--- src/rtl/cdb_arbiter_if.sv ---
// Bundle between the functional units and the CDB arbiter: per-unit result
// strobes in, occupancy hints and the registered broadcast out.
interface cdb_arbiter_if #(
  parameter int NUM_FU = 8,
  parameter int TAG_W  = 3,
  parameter int DATA_W = 32
);
  localparam int CNT_W = $clog2(NUM_FU + 1);

  logic [NUM_FU-1:0]             fu_valid;
  logic [NUM_FU-1:0][DATA_W-1:0] fu_data;
  logic [NUM_FU-1:0]             fu_hold;
  logic                          cdb_valid;
  logic [TAG_W-1:0]              cdb_tag;
  logic [DATA_W-1:0]             cdb_data;
  logic [CNT_W-1:0]              pending_count;
  logic                          overflow;

  modport master (
    output fu_valid, fu_data,
    input  fu_hold, cdb_valid, cdb_tag, cdb_data, pending_count, overflow
  );

  modport slave (
    input  fu_valid, fu_data,
    output fu_hold, cdb_valid, cdb_tag, cdb_data, pending_count, overflow
  );
endinterface

--- src/rtl/cdb_arbiter.sv ---
// Common-data-bus arbiter: per-unit holding slots granted round-robin onto a
// registered (tag, value) broadcast; tag 0 is reserved and never broadcast.
module cdb_arbiter #(
  parameter int NUM_FU = 8,
  parameter int TAG_W  = 3,
  parameter int DATA_W = 32
) (
  input logic          CLOCK_50,
  input logic          RSTN_N,
  cdb_arbiter_if.slave bus
);
  localparam int CNT_W = $clog2(NUM_FU + 1);

  logic [NUM_FU-1:1]             occ, occ_next;
  logic [NUM_FU-1:1][DATA_W-1:0] slot, slot_next;
  logic [NUM_FU-1:1]             cand, grant_oh;
  logic [TAG_W-1:0]              rr_ptr, grant_idx, hi_idx, lo_idx;
  logic                          hi_hit, lo_hit, found, drop;
  logic [DATA_W-1:0]             grant_data;
  logic [CNT_W-1:0]              count_next;
  logic                          cdb_valid_q;
  logic [TAG_W-1:0]              cdb_tag_q;
  logic [DATA_W-1:0]             cdb_data_q;
  logic [CNT_W-1:0]              pending_q;
  logic                          overflow_q;
  logic                          unused_bits;

  assign unused_bits = ^{bus.fu_valid[0], bus.fu_data[0]};
  assign cand        = occ | bus.fu_valid[NUM_FU-1:1];

  // Descending scans leave the lowest candidate at or above rr_ptr (hi) and
  // the lowest one below it (lo); hi wins, giving the ring order.
  always_comb begin
    hi_hit = 1'b0;
    lo_hit = 1'b0;
    hi_idx = '0;
    lo_idx = '0;
    for (int i = NUM_FU - 1; i >= 1; i--) begin
      if (cand[i] && (i >= int'(rr_ptr))) begin
        hi_hit = 1'b1;
        hi_idx = TAG_W'(i);
      end
      if (cand[i] && (i < int'(rr_ptr))) begin
        lo_hit = 1'b1;
        lo_idx = TAG_W'(i);
      end
    end
    found     = hi_hit | lo_hit;
    grant_idx = hi_hit ? hi_idx : lo_idx;
  end

  always_comb begin
    grant_oh   = '0;
    grant_data = '0;
    occ_next   = occ;
    slot_next  = slot;
    drop       = 1'b0;
    count_next = '0;
    for (int i = 1; i < NUM_FU; i++) begin
      grant_oh[i] = found && (grant_idx == TAG_W'(i));
      if (grant_oh[i]) begin
        grant_data = occ[i] ? slot[i] : bus.fu_data[i];
      end
      // A granted occupied slot refills from a same-cycle strobe; an
      // ungranted occupied slot keeps its older value and the new one is lost.
      if (bus.fu_valid[i]) begin
        if (grant_oh[i]) begin
          if (occ[i]) begin
            slot_next[i] = bus.fu_data[i];
          end
        end else if (occ[i]) begin
          drop = 1'b1;
        end else begin
          occ_next[i]  = 1'b1;
          slot_next[i] = bus.fu_data[i];
        end
      end else if (grant_oh[i]) begin
        occ_next[i] = 1'b0;
      end
      count_next = count_next + CNT_W'(occ_next[i]);
    end
  end

  always_ff @(posedge CLOCK_50 or negedge RSTN_N) begin
    if (!RSTN_N) begin
      occ         <= '0;
      slot        <= '0;
      rr_ptr      <= TAG_W'(1);
      cdb_valid_q <= 1'b0;
      cdb_tag_q   <= '0;
      cdb_data_q  <= '0;
      pending_q   <= '0;
      overflow_q  <= 1'b0;
    end else begin
      occ         <= occ_next;
      slot        <= slot_next;
      pending_q   <= count_next;
      cdb_valid_q <= found;
      cdb_tag_q   <= grant_idx;
      cdb_data_q  <= grant_data;
      if (drop) begin
        overflow_q <= 1'b1;
      end
      if (found) begin
        rr_ptr <= (grant_idx == TAG_W'(NUM_FU - 1)) ? TAG_W'(1) : grant_idx + TAG_W'(1);
      end
    end
  end

  assign bus.fu_hold       = {occ, 1'b0};
  assign bus.cdb_valid     = cdb_valid_q;
  assign bus.cdb_tag       = cdb_tag_q;
  assign bus.cdb_data      = cdb_data_q;
  assign bus.pending_count = pending_q;
  assign bus.overflow      = overflow_q;
endmodule

--- src/flat_wrapper.sv ---
// flat-port wrapper written by rule: the top's interface ports become plain ports
module cdb_arbiter_flat 
#(
  parameter int NUM_FU = 8,
  parameter int TAG_W  = 3,
  parameter int DATA_W = 32
)
  (CLOCK_50, RSTN_N, bus_fu_valid, bus_fu_data, bus_fu_hold, bus_cdb_valid, bus_cdb_tag, bus_cdb_data, bus_pending_count, bus_overflow);
  cdb_arbiter_if #(.NUM_FU(NUM_FU), .TAG_W(TAG_W), .DATA_W(DATA_W)) bus_i ();
  input logic CLOCK_50;
  input logic RSTN_N;
  input wire logic [$bits(bus_i.fu_valid)-1:0] bus_fu_valid;
  input wire logic [$bits(bus_i.fu_data)-1:0] bus_fu_data;
  output wire logic [$bits(bus_i.fu_hold)-1:0] bus_fu_hold;
  output wire logic [$bits(bus_i.cdb_valid)-1:0] bus_cdb_valid;
  output wire logic [$bits(bus_i.cdb_tag)-1:0] bus_cdb_tag;
  output wire logic [$bits(bus_i.cdb_data)-1:0] bus_cdb_data;
  output wire logic [$bits(bus_i.pending_count)-1:0] bus_pending_count;
  output wire logic [$bits(bus_i.overflow)-1:0] bus_overflow;
  assign bus_i.fu_valid = bus_fu_valid;
  assign bus_i.fu_data = bus_fu_data;
  assign bus_fu_hold = bus_i.fu_hold;
  assign bus_cdb_valid = bus_i.cdb_valid;
  assign bus_cdb_tag = bus_i.cdb_tag;
  assign bus_cdb_data = bus_i.cdb_data;
  assign bus_pending_count = bus_i.pending_count;
  assign bus_overflow = bus_i.overflow;
  cdb_arbiter #(.NUM_FU(NUM_FU), .TAG_W(TAG_W), .DATA_W(DATA_W)) u_core (.CLOCK_50(CLOCK_50), .RSTN_N(RSTN_N), .bus(bus_i));
endmodule
--- config.mk ---
export PLATFORM = ihp-sg13g2
export DESIGN_NAME = cdb_arbiter_flat
export DESIGN_NICKNAME = d
export VERILOG_FILES = /design/src/rtl/cdb_arbiter_if.sv /design/src/rtl/cdb_arbiter.sv /design/src/flat_wrapper.sv
export SDC_FILE = /design/constraint.sdc
export NUM_CORES = 1
export LEC_CHECK = 0
export CORE_ASPECT_RATIO = 0.5
export CORE_MARGIN = 22
export CORE_UTILIZATION = 60
export DETAILED_ROUTE_END_ITERATION = 8
export DONT_BUFFER_PORTS = 1
export PLACE_DENSITY = 0.83
export SLEW_MARGIN = 10
export SYNTH_ARGS = -nofsm -noshare
export SYNTH_HDL_FRONTEND = slang
export SYNTH_SLANG_ARGS = --single-unit
--- constraint.sdc ---
create_clock -name CLOCK_50 -period 2.79 [get_ports CLOCK_50]
set_input_delay 0.279 -clock CLOCK_50 [delete_from_list [all_inputs] [get_ports CLOCK_50]]
set_output_delay 0.279 -clock CLOCK_50 [all_outputs]
set_load 0.01 [all_outputs]
==> run metrics, run 1 <==
outcome finished, final reports clean; Finish-stage setup viols 0; Yosys cell types 40; CP max FO 6; most frequent cells in the layout mux2_1, dfrbpq_1, buf_1; pin count of the biggest net entering global routing roughly 280; # Max-Cap Violations 0; Routed Antenna Nets 0; Mapped Area between 20000 and 30000 µm²; Gate Count Post-Synth roughly 1.3k; Initial Util roughly three fifths; DR vias around 11k; arrival time worst endpoint around 2800 ps; final WL between 60000 and 70000 µm; wire length on Metal2 roughly 36000 µm; number of global-route vias before repair 11.1k; WS Path Type register to register; Mapped Avg Cell Area about 20 µm²; Critical Path RT between 2000 and 3000 ps; crit-path max cell delay between 200 and 250 ps; hpwl dp about 49000 µm; Non-Filler Instances 1405; Final Cycle Share between 90% and 100%; CP Launch Type register; Fmax roughly 380 MHz; Final GP Congestion between 0.5 and 0.6; slew margin rel. roughly three quarters; htree depth 3; GR peak layer Metal2; number of CTS-inserted buffers 44; Yosys reg bits roughly 270; Die Width ~340 µm; Metal4 usage 0.544%; gr usage total 12.2%; share of post-route cells with drive strength above 1 about 6.0%; clock sink count 274; dominant cells by area after synthesis dfrbpq_1, mux2_1, a22oi_1; area grow syn2layout 9.35%; Clock Latency Late Sink between 200 and 300 ps; Well-Tap Cells 0; IO Count 315; dpl cells around 1.3k; die area about 66000 µm²; DR WL/cell 45.4 µm; # port buffers 0; Yosys top cell by area dfrbpq_1; Worst-Margin Slew between 600 and 700 ps; Core Area ~44000 µm²; DR iter-0 viols 1123; Slowest-stage cell, CP dfrbpq_1; CTS clk-pin slew, worst paths around 20 ps; final worst path period need 2640 ps; # rows 39; # diodes 0; Metal3 usage roughly 17%; root buffer cell buf_16; Core Util, Final between 60% and 70%; DIE HEIGHT a little under 200 µm; DRC viols 0; Worst Setup End Kind register; Worst Skew around 7.8 ps; Metal2 Resource Use GR 33.9%; top_reg_cell synth dfrbpq_1; Slew Limit Fails 0; WL Metal3 approximately 24000 µm; Avg Vias per Cell 8.03; commonest non-fill, non-tap cell in the layout mux2_1; Seq/Total Area, Yosys roughly half; CTS max path bufs 3; total congestion overflow 0; crit-path cells buf_1, nand3b_1, a21o_1, nor3_2, buf_2, nand4_1, buf_2, a21oi_2, a221oi_1, buf_1, nor2_1, nand2_1, a221oi_1, or2_1, nand3_1, o21ai_1; DR WL Metal4 about 4000 µm; worst hold path class input port to register; drt first pass iters 5; Hold Violations, Final 0; first-pass GRT wire length around 91000 µm; CTS tree built; max-fanout violation count 0; area share of the leading cell type in the synthesized netlist around half; Final nets about 1.7k; YS warnings 1; initial antenna violation count 0
[synth_stat cells (18+ instances only)]
library cell  number
dfrbpq_1         274
nand2_1           62
nand3_1           29
a221oi_1          24
a21oi_1           78
nor2b_1           46
nor2_1            34
inv_1             18
mux2_1           394
o21ai_1           73
buf_1             84
and2_1            20
a22oi_1           73
[through the flow]
stage | setup WS (ps) | hold WS, ps | setup TNS, ps | cell area, µm²
after global routing | -19.8 | 85.8 | -34.0 | 29100
after CTS | 18.0 | 104 | 0 | 29000
after global placement | 245 | 308 | 0 | 26700
after detailed placement | 32.8 | 309 | 0 | 26700
final | 147 | 140 | 0 | 29100
after floorplan | 537 | 298 | 0 | 26600
[layer usage]
layer	up-vias	share of wire, %
Metal1	5126	-
Metal2	5523	56
Metal3	610	38
Metal4	20	6.3
Metal5	-	0.21
[path summary, 6_finish.rpt]
kind,slack [ps],cells after the start,to,from
max in group asynchronous,2340,0,u_core.slot[130],RSTN_N
worst min-delay path,140,1,u_core.slot[82],bus_fu_data[114]
worst max-delay path,150,16,u_core.bus.pending_count[2],u_core.rr_ptr[1]
min in group asynchronous,160,0,u_core.slot[223],RSTN_N
worst max register to register,150,16,u_core.bus.pending_count[2],u_core.rr_ptr[1]
worst min register to register,310,1,u_core.slot[99],u_core.slot[99]
[kinds of logic (layout without fill, tap and decap cells)]
logic type      after synthesis  count (layout)  synth area share, %
flops                       274             274                 50.5
simple gates                232             232                 7.66
xor+xnor                     14              14                0.764
compound gates              257             257                 9.89
buf+inv                     133             232                 4.33
other cells                   1               2               0.0273
mux                         394             394                 26.9
[registers in the layout, summed over array words and instances, names as in the netlist]
| name | count |
|---|---|
| u_core.bus.pending_count | 3 |
| u_core.occ | 7 |
| u_core.rr_ptr | 3 |
| u_core.slot | 224 |
| u_core.bus.cdb_tag | 3 |
| u_core.bus.overflow | 1 |
| u_core.bus.cdb_data | 32 |
| u_core.bus.cdb_valid | 1 |
[cell type report]
type                    instances  area (µm²)
fillers                      1860       14800
inverters                      21         123
flip-flops and latches        274       13400
tie cells                       2        14.5
repair buffers                161        1230
multi-input cells             897       12000
clock buffers                  50        2270
[repair_timing]
item,4_1_cts,5_1_grt
setup buffers,0,16
setup endpoints to repair,0,57
resized for setup,0,6
hold buffers,0,0
[critical path, delay by kind of cell, from the launching register on]
family	cells	cell delay, ps
AND/OR/NAND/NOR	7	870
AO/OA/AOI/OAI	5	850
buffers and inverters	4	570
flip-flops	1	210
Power of run 1 is not shown: default switching activity piles up to over one toggle a cycle in this logic, so the estimate is an artifact.
==> inputs of run 2 (changes only) <==
--- a/config.mk
+++ b/config.mk
@@ -8,8 +8,8 @@
 export CORE_ASPECT_RATIO = 0.5
 export CORE_MARGIN = 22
-export CORE_UTILIZATION = 60
+export CORE_UTILIZATION = 63
 export DETAILED_ROUTE_END_ITERATION = 8
 export DONT_BUFFER_PORTS = 1
-export PLACE_DENSITY = 0.83
+export PLACE_DENSITY = 0.86
 export SLEW_MARGIN = 10
 export SYNTH_ARGS = -nofsm -noshare
==> constraint.sdc (replaced) <==
create_clock -name CLOCK_50 -period 2.79 [get_ports CLOCK_50]
set_input_delay 0.1395 -clock CLOCK_50 [delete_from_list [all_inputs] [get_ports CLOCK_50]]
set_output_delay 0.1395 -clock CLOCK_50 [all_outputs]
set_load 0.01 [all_outputs]
==> run 2 against run 1 <==
Compared with the run above: critical path depth shrank 3; die area is 3.9% lower; worst setup slack worse by 57 ps.
==> run metrics, run 2 (synthesized netlist as in run 1, its figures left out) <==
outcome finished, final reports clean; CP max FO 8; drt first pass iters 5; FILL cells about 1.2k; pin count of the biggest net entering global routing about 280; Final Cycle Share between 90% and 100%; CTS clk-pin slew, worst paths about 30 ps; setup slack, reg-to-reg 90 ps; Worst Setup End Kind register; WS Path Type register to register; CTS max path bufs 3; die area 63300 µm²; arrival time worst endpoint roughly 2800 ps; Well-Tap Cells 0; Worst-Margin Slew ~630 ps; Worst Skew 6.75 ps; area grow syn2layout 23.1%; CP Launch Type register; pre-CTS setup slack around 87 ps; Most flops, register u_core.slot; root buffer cell buf_16; DR vias 13.7k; share of post-route cells with drive strength above 1 between 5 and 6%; hpwl dp approximately 49000 µm; Worst Slack Setup Final 90.6 ps; # rows 38; DR WL/cell ~50 µm; DIE HEIGHT roughly 190 µm; setup TNS 0 ps; # diodes 0; initial antenna violation count 0; # Max-Cap Violations 0; Core Util, Final 78.5%; R2R Path Start u_core.occ[3]; Final GP Congestion roughly 0.53; worst hold path class input port to asynchronous set/reset pin; htree depth 3; Largest register FFs 224; DR iter-0 viols between 1.5k and 2k; number of CTS-inserted buffers 44; Hold Violations, Final 0; Slew Limit Fails 0; max-fanout violation count 0; gr usage total between 10% and 20%; Fmax 370 MHz; final WL between 80000 and 90000 µm; DRC viols 0; FF/Latch Area 13400 µm²; Final nets between 1.5k and 2k; final worst path period need around 2700 ps; total congestion overflow 0; number of global-route vias before repair 13.1k; CTS tree built; Clock Latency Late Sink roughly 270 ps; Avg Vias per Cell 8.43; Critical Path Source u_core.occ[3]; Core Area 41700 µm²; Critical Path RT a little under 3000 ps; commonest non-fill, non-tap cell in the layout mux2_1; FF-to-FF End u_core.bus.pending_count[1]; reg2reg path depth 13; first-pass GRT wire length 115000 µm; most frequent cells in the layout mux2_1, dfrbpq_1, dlygate4sd3_1; Finish-stage setup viols 0; area of the multi-input gates about 12000 µm²; Initial Util between 60 and 70%; clock sink count between 200 and 300; IO Count ~320; # port buffers 0; Die Width approximately 330 µm; Routed Antenna Nets 0; slew margin rel. about three quarters
## run 2: changes by cell type in the layout (fill, tap and decap cells not counted)
| cell | previous run | this run |
|---|---|---|
| dlygate4sd3_1 | 0 | 224 |
| buf_1 | 142 | 132 |
| buf_4 | 5 | 10 |
| buf_2 | 14 | 13 |
| buf_8 | 0 | 1 |
| nor4_1 | 1 | 2 |
| nor4_2 | 4 | 3 |
## run 2: cell type report
cell class,count,share of cell area [%]
multi-input combinational,897,36.7
clock buffer,50,6.92
inverter,21,0.377
tie,2,0.0443
sequential,274,41.0
timing repair buffer,380,15.0
## run 2: how the worst max path moves through the flow
| stage | endpoint | depth (start not counted) |
|---|---|---|
| global route | u_core.bus.pending_count[1] | 13 |
| CTS | u_core.bus.pending_count[1] | 14 |
| detailed placement | u_core.bus.pending_count[1] | 14 |
| finish | u_core.bus.pending_count[1] | 13 |
| floorplan | u_core.bus.pending_count[1] | 18 |
| global placement | u_core.slot[209] | 11 |
## run 2: timing repair
item / CTS / global route
setup buffers: 0 / 21
setup endpoints to repair: 0 / 47
hold buffers: 224 / 0
gates resized for setup: 0 / 3
hold endpoints to repair: 224 / 0
## run 2: per-layer routing
layer   vias up  routed length [µm]  GRT usage [%]
Metal3     1345               29200           20.7
Metal5        -                 433         0.0806
Metal1     5573                   -              -
Metal2     6699               39700           42.2
Metal4       74               12200           4.95
## run 2: metrics by stage
step                hold slack (ps)  instance area (µm²)  instances
global placement                272                26700       1329
finish                         11.5                32800       1624
floorplan                       237                26600       1306
global route                   36.1                32800       1624
CTS                           0.233                32600       1603
detailed placement              273                26700       1329
## run 2: critical path, cell delays in order (launching register included)
cell and delay [ps]:
dfrbpq_1 250, buf_1 220, nor2_1 110, nor2_1 160, nor2_1 120, nand4_1 100, buf_1 170, nand2_1 120
nor2_1 400, nand2_1 430, a21oi_1 150, a21oi_1 120, nand2_1 100, xor2_1 120
Power of run 2 is left out for the same reason.
==> inputs of run 3 (changes only) <==
CORE_UTILIZATION = 65   (was 63)
PLACE_DENSITY = 0.89   (was 0.86)
SETUP_SLACK_MARGIN = 0.15   (was not set)
clock period = 3.2 ns   (was 2.79 ns; I/O delays follow)
==> run 3 against run 2 <==
Compared with the run above: routed wire length is 15% lower; die area is 2.5% lower; clock-buffer cell count stayed put; final cell count is 12% lower; worst setup slack better by 240 ps; largest cell class unchanged.
==> run metrics, run 3 (synthesized netlist as in run 1, its figures left out) <==
CTS max path bufs 3; final WL between 60000 and 70000 µm; Final GP Congestion approximately 0.55; # rows 37; hpwl dp about 50000 µm; commonest non-fill, non-tap cell in the layout mux2_1; Routed Antenna Nets 0; final worst path period need roughly 2900 ps; Final nets between 1.5k and 2k; CP max FO 8; total congestion overflow 0; DR iter-0 viols 1237; root buffer cell buf_16; Fmax ~350 MHz; FF-to-FF End u_core.slot[205]; reg2reg path depth 12; die area between 60000 and 70000 µm²; Slew Limit Fails 0; gr usage total 13.7%; # Max-Cap Violations 0; Critical Path Source u_core.rr_ptr[1]; Avg Vias per Cell 8.46; Die Width 330 µm; outcome finished, final reports clean; CTS clk-pin slew, worst paths ~30 ps; Core Area 39900 µm²; first-pass GRT wire length 94800 µm; slew margin rel. about 78%; Worst-Margin Slew approximately 560 ps; Hold Violations, Final 0; Final Cycle Share 89.8%; htree depth 3; Critical Path RT 3340 ps; WS Path Type register to register; number of CTS-inserted buffers 44; Worst Setup End Kind register; Finish-stage setup viols 0; RSZ-0062 raised after global routing false; DR WL/cell approximately 48 µm; most frequent cells in the layout mux2_1, dfrbpq_1, buf_1; Most flops, register u_core.slot; Worst Setup EP u_core.slot[205]; CTS tree built; DRC viols 0; setup TNS 0 ps; clock sink count 274; Worst Skew about 12 ps; DIE HEIGHT roughly 190 µm; # port buffers 0; worst hold path class input port to register; FILL cells around 1.4k; max-fanout violation count 0; arrival time worst endpoint 3010 ps; Well-Tap Cells 0; R2R Path Start u_core.rr_ptr[1]; pin count of the biggest net entering global routing around 280; setup slack, reg-to-reg between 300 and 400 ps; area grow syn2layout 11.6%; Post-CTS Resized 0; share of post-route cells with drive strength above 1 about 5.2%; CP Launch Type register; Clock Latency Late Sink about 270 ps; drt first pass iters 5; IO Count 315; initial antenna violation count 1; DR vias 12.1k; number of global-route vias before repair between 10k and 15k; Initial Util 66.6%; Largest register FFs between 200 and 250
[run 3: cell types whose count changed in the layout (fill, tap and decap cells not counted), sizes merged]
cell / delta
buf: -14
antennanp: +2
dlygate4sd3: -178
[run 3: per-layer routing]
layer   share of wire [%]  GRT usage [%]  vias to the layer above  routed length (µm)
Metal4                 10           1.97                       22                7070
Metal2                 52           37.4                     5996               36200
Metal5               0.18              0                        -                 123
Metal1                  -              -                     5186                   -
Metal3                 37           18.1                      923               25700
[run 3: how the worst min path moves through the flow]
stage	startpoint	endpoint	depth (start not counted)
3_5_place_dp	bus_fu_data[134]	u_core.slot[102]	1
3_3_place_gp	bus_fu_data[168]	u_core.slot[136]	1
4_1_cts	bus_fu_data[98]	u_core.slot[66]	1
5_1_grt	bus_fu_data[66]	u_core.slot[34]	1
2_1_floorplan	RSTN_N	u_core.bus.cdb_data[0]	0
6_report	bus_fu_data[133]	u_core.slot[101]	1
[run 3: cell type report]
cell class | instances | area [µm²] | share of cell area [%]
antenna | 2 | 10.9 | 0.0367
clock buffer | 50 | 2270 | 7.64
inverter | 21 | 123 | 0.416
multi-input combinational | 897 | 12000 | 40.5
sequential | 274 | 13400 | 45.2
tie | 2 | 14.5 | 0.0489
timing repair buffer | 188 | 1820 | 6.13
[run 3: per-stage QoR]
step	instance area, µm²	instances	utilization, %	worst slack, ps	hold WS, ps
floorplan	26600	1306	-	1000	257
global placement	26500	1325	66.5	495	292
detailed placement	26600	1326	66.5	370	293
CTS	29300	1406	73.4	371	0.0681
global route	29700	1434	74.3	161	-9.57
finish	29700	1434	74.3	328	25.8
[run 3: timing repair]
action	4_1_cts	5_1_grt
endpoints found under the hold margin	30	16
endpoints found under the setup margin	0	2
setup buffers	0	10
hold buffers	30	16
[run 3: critical path: stages (launching register included)]
cell      delay [ps]
dfrbpq_1         220
buf_1            160
nand3b_1         160
a21o_1           190
nor3_2           140
buf_1            200
nand4_1          170
buf_1            170
a221oi_1         390
xnor2_1          180
nand2_1          360
buf_2            250
mux2_1           160
Power of run 3 is left out for the same reason.
